**config.mk**
```make
export PLATFORM = ihp-sg13g2
export DESIGN_NAME = uart_tx_arbiter_flat
export DESIGN_NICKNAME = d
export VERILOG_FILES = /design/src/rtl/uart_tx_arbiter_if.sv /design/src/rtl/uart_tx_arbiter.sv /design/src/flat_wrapper.sv
export SDC_FILE = /design/constraint.sdc
export NUM_CORES = 1
export LEC_CHECK = 0
export BUFFER_PORTS_ARGS = -buffer_cell sg13g2_buf_4
export CAP_MARGIN = 10
export CORE_MARGIN = 25
export CORE_UTILIZATION = 55
export CTS_BUF_LIST = sg13g2_buf_8
export DETAILED_ROUTE_END_ITERATION = 8
export HOLD_SLACK_MARGIN = 0.08
export PLACE_DENSITY = 0.89
export SLEW_MARGIN = 20
export SYNTH_ARGS = -nofsm -noshare
export SYNTH_HDL_FRONTEND = slang
export SYNTH_SLANG_ARGS = --single-unit
export TNS_END_PERCENT = 1
```
**constraint.sdc**
```tcl
create_clock -name clk_i -period 2.65 [get_ports clk_i]
set_clock_uncertainty 0.1 [all_clocks]
set_input_delay 0.1325 -clock clk_i [delete_from_list [all_inputs] [get_ports clk_i]]
set_output_delay 0.1325 -clock clk_i [all_outputs]
set_load 0.03 [all_outputs]
```
**src/rtl/uart_tx_arbiter_if.sv**
```systemverilog
`default_nettype none
// ============================================================================
// Module   : uart_tx_arbiter_if
// Brief    : Requester-side and transmitter-side signals of uart_tx_arbiter.
// Revision : 1.0
// ============================================================================
interface uart_tx_arbiter_if #(
    parameter int NUM_REQ = 4,
    parameter int DATA_W  = 8
);
    logic                      en_i;
    logic [NUM_REQ-1:0]        req_i;
    logic [NUM_REQ*DATA_W-1:0] data_i;
    logic [NUM_REQ-1:0]        gnt_o;
    logic [NUM_REQ-1:0]        done_o;
    logic [NUM_REQ-1:0]        err_o;
    logic                      tx_start_o;
    logic [DATA_W-1:0]         tx_data_o;
    logic                      tx_done_i;
    logic                      tx_err_i;
    logic                      busy_o;
    logic                      timeout_o;

    modport master (
        output en_i, req_i, data_i, tx_done_i, tx_err_i,
        input  gnt_o, done_o, err_o, tx_start_o, tx_data_o, busy_o, timeout_o
    );

    modport slave (
        input  en_i, req_i, data_i, tx_done_i, tx_err_i,
        output gnt_o, done_o, err_o, tx_start_o, tx_data_o, busy_o, timeout_o
    );
endinterface
`default_nettype wire

```
**src/rtl/uart_tx_arbiter.sv**
```systemverilog
`default_nettype none
// ============================================================================
// Module   : uart_tx_arbiter
// Brief    : Round-robin sharing of one uart_tx among NUM_REQ requesters.
//            Define UART_ARB_TIMEOUT_EN to build the BUSY watchdog.
// Revision : 1.0
// ============================================================================
module uart_tx_arbiter #(
    parameter int NUM_REQ        = 4,
    parameter int DATA_W         = 8,
    parameter int TIMEOUT_CYCLES = 200000
) (
    input  wire logic         clk_i,
    input  wire logic         rst_i,
    uart_tx_arbiter_if.slave  bus
);
    localparam int c_PTR_W = $clog2(NUM_REQ);

    typedef enum logic [1:0] {
        S_IDLE    = 2'd0,
        S_BUSY    = 2'd1,
        S_RECOVER = 2'd2
    } state_t;

    state_t              state_q, state_d;
    logic [c_PTR_W-1:0]  ptr_q, ptr_d;
    logic [c_PTR_W-1:0]  idx_q, idx_d;
    logic [DATA_W-1:0]   tx_data_q, tx_data_d;
    logic                tx_start_q, tx_start_d;
    logic [NUM_REQ-1:0]  gnt_q, gnt_d;
    logic [NUM_REQ-1:0]  done_q, done_d;
    logic [NUM_REQ-1:0]  err_q, err_d;
    logic                timeout_q, timeout_d;
    logic                done_hist_q, done_hist_d;

    logic                w_tx_rise;
    logic                w_expire;
    logic                w_win_found;
    logic [c_PTR_W-1:0]  w_win_idx;
    int                  w_j;

    assign w_tx_rise = bus.tx_done_i & ~done_hist_q;

`ifdef UART_ARB_TIMEOUT_EN
    localparam int c_CNT_W = (TIMEOUT_CYCLES > 2) ? $clog2(TIMEOUT_CYCLES) : 1;

    logic [c_CNT_W-1:0] cnt_q, cnt_d;

    // Held at zero outside BUSY, so each frame starts counting from 0.
    always_comb begin
        cnt_d = '0;
        if (state_q == S_BUSY) begin
            cnt_d = cnt_q + 1'b1;
        end
    end

    always_ff @(posedge clk_i) begin
        if (!rst_i) begin
            cnt_q <= '0;
        end else begin
            cnt_q <= cnt_d;
        end
    end

    assign w_expire = (state_q == S_BUSY) && (cnt_q == c_CNT_W'(TIMEOUT_CYCLES - 1));
`else
    assign w_expire = 1'b0;
`endif

    // First set request at or above ptr, wrapping to 0.
    always_comb begin
        w_win_found = 1'b0;
        w_win_idx   = '0;
        w_j         = 0;
        for (int i = 0; i < NUM_REQ; i++) begin
            w_j = int'(ptr_q) + i;
            if (w_j >= NUM_REQ) begin
                w_j = w_j - NUM_REQ;
            end
            if (!w_win_found && bus.req_i[w_j]) begin
                w_win_found = 1'b1;
                w_win_idx   = c_PTR_W'(w_j);
            end
        end
    end

    always_comb begin
        state_d     = state_q;
        ptr_d       = ptr_q;
        idx_d       = idx_q;
        tx_data_d   = tx_data_q;
        tx_start_d  = tx_start_q;
        gnt_d       = '0;
        done_d      = '0;
        err_d       = '0;
        timeout_d   = 1'b0;
        done_hist_d = bus.tx_done_i;

        case (state_q)
            S_IDLE: begin
                if (bus.en_i && w_win_found && !bus.tx_done_i) begin
                    gnt_d[w_win_idx] = 1'b1;
                    tx_data_d        = bus.data_i[int'(w_win_idx)*DATA_W +: DATA_W];
                    tx_start_d       = 1'b1;
                    idx_d            = w_win_idx;
                    state_d          = S_BUSY;
                end
            end
            S_BUSY: begin
                // A genuine completion takes priority over a coincident expiry.
                if (w_tx_rise || w_expire) begin
                    tx_start_d     = 1'b0;
                    done_d[idx_q]  = 1'b1;
                    err_d[idx_q]   = w_tx_rise ? bus.tx_err_i : 1'b1;
                    timeout_d      = ~w_tx_rise;
                    ptr_d          = (int'(idx_q) == NUM_REQ - 1) ? '0 : idx_q + 1'b1;
                    state_d        = S_RECOVER;
                end
            end
            S_RECOVER: begin
                if (!bus.tx_done_i) begin
                    state_d = S_IDLE;
                end
            end
            default: begin
                state_d    = S_IDLE;
                tx_start_d = 1'b0;
            end
        endcase
    end

    always_ff @(posedge clk_i) begin
        if (!rst_i) begin
            state_q     <= S_IDLE;
            ptr_q       <= '0;
            idx_q       <= '0;
            tx_data_q   <= '0;
            tx_start_q  <= 1'b0;
            gnt_q       <= '0;
            done_q      <= '0;
            err_q       <= '0;
            timeout_q   <= 1'b0;
            done_hist_q <= 1'b0;
        end else begin
            state_q     <= state_d;
            ptr_q       <= ptr_d;
            idx_q       <= idx_d;
            tx_data_q   <= tx_data_d;
            tx_start_q  <= tx_start_d;
            gnt_q       <= gnt_d;
            done_q      <= done_d;
            err_q       <= err_d;
            timeout_q   <= timeout_d;
            done_hist_q <= done_hist_d;
        end
    end

    assign bus.gnt_o      = gnt_q;
    assign bus.done_o     = done_q;
    assign bus.err_o      = err_q;
    assign bus.tx_start_o = tx_start_q;
    assign bus.tx_data_o  = tx_data_q;
    assign bus.busy_o     = (state_q != S_IDLE);
    assign bus.timeout_o  = timeout_q;
endmodule
`default_nettype wire

```
**src/flat_wrapper.sv**
```systemverilog
// flat-port wrapper written by rule: the top's interface ports become plain ports
module uart_tx_arbiter_flat 
#(
    parameter int NUM_REQ        = 4,
    parameter int DATA_W         = 8,
    parameter int TIMEOUT_CYCLES = 200000
)
  (clk_i, rst_i, bus_en_i, bus_req_i, bus_data_i, bus_tx_done_i, bus_tx_err_i, bus_gnt_o, bus_done_o, bus_err_o, bus_tx_start_o, bus_tx_data_o, bus_busy_o, bus_timeout_o);
  uart_tx_arbiter_if #(.NUM_REQ(NUM_REQ), .DATA_W(DATA_W)) bus_i ();
  input  wire logic clk_i;
  input  wire logic rst_i;
  input wire logic [$bits(bus_i.en_i)-1:0] bus_en_i;
  input wire logic [$bits(bus_i.req_i)-1:0] bus_req_i;
  input wire logic [$bits(bus_i.data_i)-1:0] bus_data_i;
  input wire logic [$bits(bus_i.tx_done_i)-1:0] bus_tx_done_i;
  input wire logic [$bits(bus_i.tx_err_i)-1:0] bus_tx_err_i;
  output wire logic [$bits(bus_i.gnt_o)-1:0] bus_gnt_o;
  output wire logic [$bits(bus_i.done_o)-1:0] bus_done_o;
  output wire logic [$bits(bus_i.err_o)-1:0] bus_err_o;
  output wire logic [$bits(bus_i.tx_start_o)-1:0] bus_tx_start_o;
  output wire logic [$bits(bus_i.tx_data_o)-1:0] bus_tx_data_o;
  output wire logic [$bits(bus_i.busy_o)-1:0] bus_busy_o;
  output wire logic [$bits(bus_i.timeout_o)-1:0] bus_timeout_o;
  assign bus_i.en_i = bus_en_i;
  assign bus_i.req_i = bus_req_i;
  assign bus_i.data_i = bus_data_i;
  assign bus_i.tx_done_i = bus_tx_done_i;
  assign bus_i.tx_err_i = bus_tx_err_i;
  assign bus_gnt_o = bus_i.gnt_o;
  assign bus_done_o = bus_i.done_o;
  assign bus_err_o = bus_i.err_o;
  assign bus_tx_start_o = bus_i.tx_start_o;
  assign bus_tx_data_o = bus_i.tx_data_o;
  assign bus_busy_o = bus_i.busy_o;
  assign bus_timeout_o = bus_i.timeout_o;
  uart_tx_arbiter #(.NUM_REQ(NUM_REQ), .DATA_W(DATA_W), .TIMEOUT_CYCLES(TIMEOUT_CYCLES)) u_core (.clk_i(clk_i), .rst_i(rst_i), .bus(bus_i));
endmodule
```
==> results of run 1 <==
[cells in the final DEF (no fill, tap or decap)]
master and n:
and2_1 7, buf_4 63, a221oi_1 10, tiehi 29, o21ai_1 12, buf_1 9, tielo 1, nand2b_1 4
nor2_2 1, and3_1 2, inv_1 42, nor2b_1 4, nor4_1 1, nor2_1 12, or2_1 1, a21o_1 1
dfrbpq_1 29, a21oi_1 5, mux2_1 18, nor3_1 5, dlygate4sd3_1 2, buf_8 9, or3_1 1, nand3_1 2
nand2_1 2, xor2_1 1
[per-layer routing]
metal	vias up	track usage, %	share of wire, %
Metal1	744	-	-
Metal2	598	17.5	56
Metal3	23	9.80	43
Metal4	0	0	1.4
Metal5	-	0	0
[repair_timing]
item / CTS / global route
endpoints found under the hold margin: 5 / 0
hold buffers: 2 / 0
setup buffers: 0 / 0
[worst reg2reg max path, delay by kind of cell, from the launching register on]
family | cells | stage delay (ns)
DFF | 1 | 0.22
muxes | 2 | 0.39
AOI/OAI and AO/OA | 2 | 0.60
buffers and inverters | 1 | 0.31
[Yosys cell counts]
cell type and number:
a21oi_1 5, or2_1 1, tiehi 1, nor2b_1 4, nor2_1 12, nand2b_1 4
nor3_1 5, nand2_1 2, or3_1 1, inv_1 39, buf_2 3, tielo 1
buf_1 3, xor2_1 1, dfrbpq_1 29, nor2_2 1, a221oi_1 10, and2_1 7
mux2_1 18, a21o_1 1, and3_1 2, o21ai_1 12, nand3_1 2, nor4_1 1
[power by group through the flow]
stage	clock, mW	combinational (mW)	sequential (mW)
final	0.380	0.135	0.620
after global placement	0	0.130	0.624
after floorplan	0	0.0585	0.634
after global routing	0.402	0.147	0.621
after CTS	0.383	0.134	0.620
after detailed placement	0	0.132	0.624
[registers in the layout, indices dropped and copies added (netlist names)]
| register | flops |
|---|---|
| u_core.bus.done_o | 4 |
| u_core.bus.timeout_o | 1 |
| u_core.bus.tx_data_o | 8 |
| u_core.done_hist_q | 1 |
| u_core.bus.tx_start_o | 1 |
| u_core.bus.gnt_o | 4 |
| u_core.bus.err_o | 4 |
| u_core.state_q | 2 |
| u_core.ptr_q | 2 |
| u_core.idx_q | 2 |
[per-stage QoR]
stage	power [mW]	utilization [%]
2_1_floorplan	0.693	-
3_3_place_gp	0.754	81.4
3_5_place_dp	0.756	81.4
4_1_cts	1.14	86.9
5_1_grt	1.17	86.9
6_report	1.14	86.9
[worst min-delay path by stage]
stage	startpoint	end	slack, ns	cells after the start
after floorplan	bus_tx_done_i	u_core.done_hist_q	0.14	1
after global placement	u_core.bus.tx_start_o	u_core.bus.tx_start_o	0.20	2
after detailed placement	u_core.bus.tx_start_o	u_core.bus.tx_start_o	0.21	2
after CTS	bus_tx_err_i	u_core.bus.err_o[0]	0.08	3
after global routing	bus_tx_err_i	u_core.bus.err_o[1]	0.11	3
final	bus_tx_err_i	u_core.bus.err_o[0]	0.09	3
[logic make-up after synthesis]
group	synth area share [%]
DFF	52.2
AOI/OAI and AO/OA	11.5
buffers and inverters	9.61
other	0.534
xor gates and xnor gates	0.534
muxes	12.0
and+or+nand+nor	13.6
[final cells by class]
class,count,share of cell area (%)
sequential,29,34.5
clock inverter,3,0.397
multi-input combinational,89,24.9
clock buffer,9,5.16
tie,30,5.29
inverter,39,5.16
timing repair buffer,74,24.6
==> results.md, run 1 <==
- Status: finished, final reports clean
- Post-Place Cells: approximately 260
- CTS buffer count: 9
- Minimum clock period: 1.76 ns
- Initial DRT Pass Iterations: 4
- WL Metal3: 2.75 mm
- Metal4 Routed Length: a little under 90 µm
- Crit start category: register
- Clock Path Buffers: 2
- Cell internal pwr: around 940 µW
- Buffers added on ports: 63
- Core Region: roughly 4700 µm²
- RSZ-0062 raised after global routing: false
- Via density per instance: 5.00
- Clock slew at reported path FFs: roughly 0.030 ns
- Synth area leader: dfrbpq_1
- Final Hold Vio Count: 0
- Final std cells w/o fill: 273
- Worst hold path class: input pin to register
- Io pins: 64
- Peak VDD IR: 0.00269 V
- ANT cells: 0
- Gr ovfl total: 0
- Top-area cell type share of the netlist area: between 50% and 60%
- PwrDens: 276 nW/µm²
- Fin area: 4120 µm²
- Rows: 18
- Yosys warns: 1
- Crit path DAT: 1.68 ns
- CP max-delay cell: a221oi_1
- Synthesized area: roughly 2700 µm²
- Mapped Cells: 165
- Pre-CTS setup slack: 0.897 ns
- Final period utilization: 66.3%
- Logic pwr share: 11.9%
- Total track usage: roughly 6.6%
- Dominant cells by area after synthesis: dfrbpq_1, mux2_1, inv_1
- Sw Pwr: 196 µW
- Multi-input gate area: 1020 µm²
- Worst path bufs/invs: 1
- Largest net degree at the start of global routing: 9
- Filler instances: between 150 and 200
- Seq cells post-synth: 29
- Reg2Reg Setup Slack: 0.89 ns
- Initial Util: a little under three fifths
- Seq. cell area: 1420 µm²
- Final Wtd Congestion: 0.552
- CP Max Fanout: 8
- Syn-to-layout area delta: 51.3%
- Sw Share: 17.3%
- Clock latency on the worst-skew pair: 0.17 ns
- WS Path Type: register to register
- Wl on Metal2: 3.58 mm
- Worst path cell trace: mux2_1, a221oi_1, buf_1, mux2_1, a221oi_1
- Post-CTS sizing: 0
- Worst EP required: 2.58 ns
- Max cap viols: 0
- Die height: approximately 120 µm
- CP Capture Type: register
- Share of cells above drive strength 1: 26.7%
- Final net count: 313
- Worst Reg2Reg Path Length in Cells: 5
- Slew Limit Fails: 0
- Critical path origin: u_core.ptr_q[1]
- Initial DRC Count: 94
- Initial antenna violation count: 0
- First-pass GRT wire length: ~9.9 mm
- Sequential Power Share: 54.6%
- Total number of vias: 1,365
- Setup crit end: u_core.bus.tx_data_o[2]
- DP Area: 3850 µm²
- Crit path largest cell delay: between 0.4 and 0.5 ns
- DR DRC count: 0
- Setup TNS: 0 ns
- Number of H-tree levels: 3
- Vias in the first global route: 1,440
- Routed WL: between 6 and 7 mm
- Clock power share: 33.5%
- Root buf cell: buf_8
- Die area: about 14,000 µm²
- WL/cell: ~23 µm
- CTS tree: built
- Instance count on the critical path: 5
- R2r startpoint: u_core.ptr_q[1]
- Yosys cell types: 24
- Setup violators final: 0
- Slew @ Worst Pin: 0.562 ns
- Reg2reg end: u_core.bus.tx_data_o[2]
- Clock sinks: 29
- Slew headroom: 77.6%
- Die width: 120 µm
- Max-fanout violation count: 0
- Hold Slack: 0.0870 ns
- Fmax: between 500 and 600 MHz
- Final setup margin: 0.893 ns
- Leakage power: around 74 nW
- CP top delay family: compound AO/OA/AOI/OAI gates
- Post-synthesis sequential area ratio: a little over half
- Detail Route Antenna Nets: 0
- HPWL after DPL: approximately 5.3 mm
- TAP cells: 0
- Synth Area per Inst: 16.5 µm²
Note: power is estimated with default switching activity, not from simulation.
==> run 2: changes to the inputs <==
--- a/config.mk
+++ b/config.mk
@@ -8,11 +8,11 @@
 export BUFFER_PORTS_ARGS = -buffer_cell sg13g2_buf_4
 export CAP_MARGIN = 10
 export CORE_MARGIN = 25
-export CORE_UTILIZATION = 55
+export CORE_UTILIZATION = 51
 export CTS_BUF_LIST = sg13g2_buf_8
 export DETAILED_ROUTE_END_ITERATION = 8
 export HOLD_SLACK_MARGIN = 0.08
-export PLACE_DENSITY = 0.89
+export PLACE_DENSITY = 0.83
 export SLEW_MARGIN = 20
 export SYNTH_ARGS = -nofsm -noshare
 export SYNTH_HDL_FRONTEND = slang
==> constraint.sdc (replaced) <==
create_clock -name clk_i -period 1.8 [get_ports clk_i]
set_clock_uncertainty 0.1 [all_clocks]
set_input_delay 0.09 -clock clk_i [delete_from_list [all_inputs] [get_ports clk_i]]
set_output_delay 0.09 -clock clk_i [all_outputs]
set_load 0.03 [all_outputs]
==> run 2 against run 1 <==
Compared with the run above:
- register-to-register slack lost 0.65 ns
- largest power group unchanged
- setup slack lost 0.65 ns
- clock power grew 46%
- via count grew 3.1%
- power grew 47%
- hold slack gained 0.0072 ns
- cell area grew 0.57%
- combinational power grew 51%
- die area grew 4.5%
- count of clock-buffer cells in the layout is the same
- critical endpoint is now u_core.bus.tx_data_o[7]
- critical path depth grew 1
==> results.md, run 2 (synthesis gave the netlist of run 1 again) <==
- Die area: 15,100 µm²
- Post-CTS Hold Buffers: 3
- Max cap viols: 0
- Logic pwr share: about an eighth
- CTS tree: built
- Final Hold Vio Count: 0
- ANT cells: 0
- Clock slew at reported path FFs: 0.03 ns
- Routed WL: 6.63 mm
- Io pins: 64
- Initial antenna violation count: 0
- Initial DRC Count: 96
- Initial Util: 55.2%
- Slew @ Worst Pin: about 0.34 ns
- Max FFs per register: 8
- Metal3 Use GR: under 10%
- First-pass GRT wire length: 10.2 mm
- Crit path DAT: 1.47 ns
- Worst EP required: 1.71 ns
- Final period utilization: 86.4%
- Vias in the first global route: about 1,500
- GR Util Metal4: 0%
- Minimum clock period: 1.55 ns
- Peak VDD IR: 0.00515 V
- Max-fanout violation count: 0
- Buffers added on ports: 63
- CTS buffer count: 9
- Cell internal pwr: 1.38 mW
- HPWL after DPL: 5.48 mm
- Total number of vias: around 1,400
- Sw Share: 17.2%
- Rows: 18
- Die width: ~120 µm
- Hold Slack: 0.0942 ns
- DR DRC count: 0
- Sw Pwr: between 200 and 300 µW
- Metal2 GRT Util: 15.6%
- Busiest layer in global routing: Metal2
- Filler instances: 181
- Crit start category: register
- CP Capture Type: register
- Gr ovfl total: 0
- Worst hold path class: input pin to register
- Syn-to-layout area delta: 52.2%
- Commonest non-fill, non-tap cell in the layout: buf_4
- Via density per instance: approximately 5.1
- Status: finished, final reports clean
- WS Path Type: register to register
- Share of cells above drive strength 1: 26.5%
- Fmax: 643 MHz
- TAP cells: 0
- Commonest non-fill, non-tap cells in the layout: buf_4, inv_1, dfrbpq_1, tiehi, mux2_1
- Clock latency on the worst-skew pair: between 0.15 and 0.2 ns
- Initial DRT Pass Iterations: 5
- CP Max Fanout: 7
- Setup TNS: 0 ns
- Root buf cell: buf_8
- Clock sinks: 29
- Die height: 123 µm
- PwrDens: 404 nW/µm²
- Final net count: 315
- Setup violators final: 0
- Number of H-tree levels: 3
- Clock power share: 33.2%
- Clock Path Buffers: 2
- Core Region: between 4000 and 5000 µm²
- Largest net degree at the start of global routing: 9
- Leakage power: a little under 90 nW
- Final Wtd Congestion: 0.574
- Total track usage: 6.03%
- Post-CTS sizing: 0
- Sequential Power Share: 54.6%
- Post-CTS Setup Bufs: 0
- Detail Route Antenna Nets: 0
- Slew headroom: 86.3%
- WL/cell: 24.1 µm
- Slew Limit Fails: 0
- RSZ-0062 raised after global routing: false
## run 2: cell count changes in the layout (fill, tap and decap cells not counted), sizes merged
cell         delta
buf             +1
dlygate4sd3     +1
## run 2: path summary, 6_finish.rpt
path | from | to | slack, ns | cells past startpoint
hold reg to reg | u_core.bus.tx_start_o | u_core.bus.tx_start_o | 0.22 | 2
setup / recovery | u_core.ptr_q[1] | u_core.bus.tx_data_o[7] | 0.25 | 6
setup reg to reg | u_core.ptr_q[1] | u_core.bus.tx_data_o[7] | 0.25 | 6
hold / removal | bus_data_i[12] | u_core.bus.tx_data_o[4] | 0.09 | 4
## run 2: metrics by stage
stage	cells	setup slack [ns]	total power [mW]	area (µm²)	util (%)
after global routing	275	0.170	1.72	4140	83.9
after global placement	260	0.345	1.11	3860	78.3
after CTS	275	0.252	1.68	4140	83.9
after floorplan	193	0.578	1.02	2920	-
after detailed placement	260	0.263	1.11	3860	78.3
final	275	0.245	1.67	4140	83.9
## run 2: power groups by stage
stage / clock network [mW] / registers (mW) / logic (mW)
2_1_floorplan: 0 / 0.934 / 0.0861
3_3_place_gp: 0 / 0.918 / 0.190
3_5_place_dp: 0 / 0.919 / 0.196
4_1_cts: 0.566 / 0.913 / 0.201
5_1_grt: 0.590 / 0.914 / 0.219
6_report: 0.555 / 0.912 / 0.204
## run 2: cell type report
| class | instances | area (µm²) | share of cell area, % |
|---|---|---|---|
| Sequential cell | 29 | 1420 | 34.3 |
| Timing Repair Buffer | 76 | 1040 | 25.0 |
| Multi-Input combinational cell | 89 | 1020 | 24.7 |
| Tie cell | 30 | 218 | 5.26 |
| Clock buffer | 9 | 212 | 5.13 |
| Inverter | 39 | 212 | 5.13 |
| Clock inverter | 3 | 16.3 | 0.395 |
## run 2: routing by layer
| layer | vias to the layer above | wire [µm] |
|---|---|---|
| Metal1 | 749 | - |
| Metal2 | 627 | 3660 |
| Metal3 | 29 | 2810 |
| Metal4 | 2 | 135 |
| Metal5 | - | 15 |
## run 2: critical path, cell delays in order, from the launching register on
cell	delay [ns]
dfrbpq_1	0.21
mux2_1	0.17
a221oi_1	0.12
buf_1	0.20
buf_1	0.23
mux2_1	0.21
a221oi_1	0.16
==> run 3: changes to the inputs <==
--- a/config.mk
+++ b/config.mk
@@ -8,11 +8,11 @@
 export BUFFER_PORTS_ARGS = -buffer_cell sg13g2_buf_4
 export CAP_MARGIN = 10
 export CORE_MARGIN = 25
-export CORE_UTILIZATION = 51
+export CORE_UTILIZATION = 46
 export CTS_BUF_LIST = sg13g2_buf_8
 export DETAILED_ROUTE_END_ITERATION = 8
 export HOLD_SLACK_MARGIN = 0.08
-export PLACE_DENSITY = 0.83
+export PLACE_DENSITY = 0.79
 export SLEW_MARGIN = 20
 export SYNTH_ARGS = -nofsm -noshare
 export SYNTH_HDL_FRONTEND = slang
==> constraint.sdc (replaced) <==
create_clock -name clk_i -period 1.29 [get_ports clk_i]
set_clock_uncertainty 0.1 [all_clocks]
set_input_delay 0.1935 -clock clk_i [delete_from_list [all_inputs] [get_ports clk_i]]
set_output_delay 0.1935 -clock clk_i [all_outputs]
set_load 0.03 [all_outputs]
==> run 3 against run 2 <==
Compared with the run above:
- the run now ends with setup timing unresolved
- setup slack got worse by 0.29 ns
- cell area rose by 2.5%
- non-clock buffer count up 5
- global-route usage shrank 0.38 points
- combinational power is 48% higher
- die area is 6.4% higher
- critical path type unchanged
- highest routed layer is now Metal4
==> results.md, run 3 (synthesis gave the netlist of run 1 again) <==
- Status: finished, violations left
- Failing checks: setup timing
- Share of cells above drive strength 1: 30.4%
- ANT cells: 0
- CTS tree: built
- Slew @ Worst Pin: between 0.2 and 0.3 ns
- Sequential Power Share: 54.2%
- Initial Util: 49.6%
- WS Path Type: register to register
- HP Start: rst_i
- Clock sinks: 29
- Crit start category: register
- Multi-input gate area: 1020 µm²
- Sw Share: 17.0%
- PwrDens: ~550 nW/µm²
- Worst Reg2Reg Path Length in Cells: 6
- CP Max Fanout: 6
- Final Hold Vio Count: 0
- Setup TNS: -0.201 ns
- Final period utilization: 103%
- Leakage power: about 110 nW
- First-pass GRT wire length: 9.66 mm
- Total power: 2.35 mW
- WL/cell: 22.2 µm
- Largest net degree at the start of global routing: 9
- Vias in the first global route: roughly 1,500
- Metal4 Routed Length: 95 µm
- Io pins: 64
- TAP cells: 0
- Root buf cell: buf_8
- Sw Pwr: 399 µW
- Syn-to-layout area delta: 56.0%
- Hold Slack: 0.108 ns
- DR DRC count: 0
- Max-fanout violation count: 0
- Setup crit end: u_core.bus.tx_data_o[2]
- Seq. cell area: 1420 µm²
- Fmax: 750 MHz
- Max cap viols: 0
- Final core occ: 77.4%
- Rows: 19
- Total number of vias: around 1,300
- Total track usage: 5.65%
- Clock slew at reported path FFs: about 0.02 ns
- Post-CTS Hold Buffers: 0
- Max FFs per register: 8
- Die height: 127 µm
- Filler instances: roughly 250
- R2r startpoint: u_core.ptr_q[1]
- Fin area: approximately 4200 µm²
- Buffers added on ports: 63
- Via density per instance: 4.77
- Commonest non-fill, non-tap cells in the layout: buf_4, inv_1, tiehi, dfrbpq_1, mux2_1
- Die area: 16,100 µm²
- Worst EP required: 1.21 ns
- Post-Place Cells: 266
- Final std cells w/o fill: 280
- Reg2reg end: u_core.bus.tx_data_o[2]
- WL Metal3: 3.10 mm
- Minimum clock period: 1.33 ns
- Setup violators final: 8
- Initial DRC Count: 64
- Routed WL: 6.22 mm
- Gr ovfl total: 0
- DP Area: roughly 4000 µm²
- Crit path DAT: 1.26 ns
- Logic pwr share: 12.9%
- Final net count: 320
- Detail Route Antenna Nets: 0
- Pre-CTS setup slack: -0.0423 ns
- Initial DRT Pass Iterations: 4
- Final setup margin: -0.0441 ns
- Clock power share: 33.0%
- Peak VDD IR: 0.00493 V
- Cell internal pwr: 1.95 mW
- Clock latency on the worst-skew pair: ~0.17 ns
- Final Wtd Congestion: 0.535
- RSZ-0062 raised after global routing: true
- Slew Limit Fails: 0
- Number of H-tree levels: 3
- Wl on Metal2: between 3 and 4 mm
- CTS buffer count: 9
- CP Capture Type: register
- Worst hold path class: input pin to register
- Clock Path Buffers: 2
- Core Region: 5480 µm²
- Commonest non-fill, non-tap cell in the layout: buf_4
- Die width: 127 µm
- Critical path origin: u_core.ptr_q[1]
- Reg2Reg Setup Slack: -0.04 ns
- HPWL after DPL: between 5 and 6 mm
- Hold Path Depth: 2
- Slew headroom: between 80% and 90%
- Initial antenna violation count: 0
## run 3: per-layer routing
layer | share of wire (%) | vias up | track usage, %
Metal4 | 1.5 | 0 | 0
Metal3 | 50 | 19 | 9.98
Metal5 | 0 | - | 0
Metal1 | - | 754 | -
Metal2 | 49 | 562 | 12.9
## run 3: how the worst min path moves through the flow
stage | to
finish | u_core.ptr_q[1]
detailed placement | u_core.bus.tx_start_o
floorplan | u_core.done_hist_q
global route | u_core.ptr_q[0]
global placement | u_core.bus.tx_start_o
CTS | u_core.ptr_q[0]
## run 3: critical path, cell delays in order, from the launching register on
cell and delay [ns]:
dfrbpq_2 0.20, mux2_1 0.17, a221oi_1 0.16, buf_4 0.17, buf_8 0.09, mux2_1 0.15
a221oi_1 0.14
## run 3: power groups by stage
stage | Clock (mW) | Combinational [mW] | Sequential [mW]
6_report | 0.774 | 0.302 | 1.27
5_1_grt | 0.833 | 0.328 | 1.28
4_1_cts | 0.787 | 0.295 | 1.27
3_5_place_dp | 0 | 0.291 | 1.28
3_3_place_gp | 0 | 0.288 | 1.28
2_1_floorplan | 0 | 0.120 | 1.30
## run 3: cell type report
cell class	instances	share of cell area, %
clock inverters	3	0.385
tie cells	30	5.13
inverters	39	5.00
multi-input cells	89	24.1
clock buffers	9	5.00
repair buffers	81	26.8
flip-flops and latches	29	33.5
## run 3: what timing repair did
| item | CTS | global route |
|---|---|---|
| pin swaps | 1 | 6 |
| cloned | 0 | 0 |
| setup endpoints to repair | 8 | 8 |
| setup buffers | 2 | 0 |
| resized for setup | 2 | 4 |
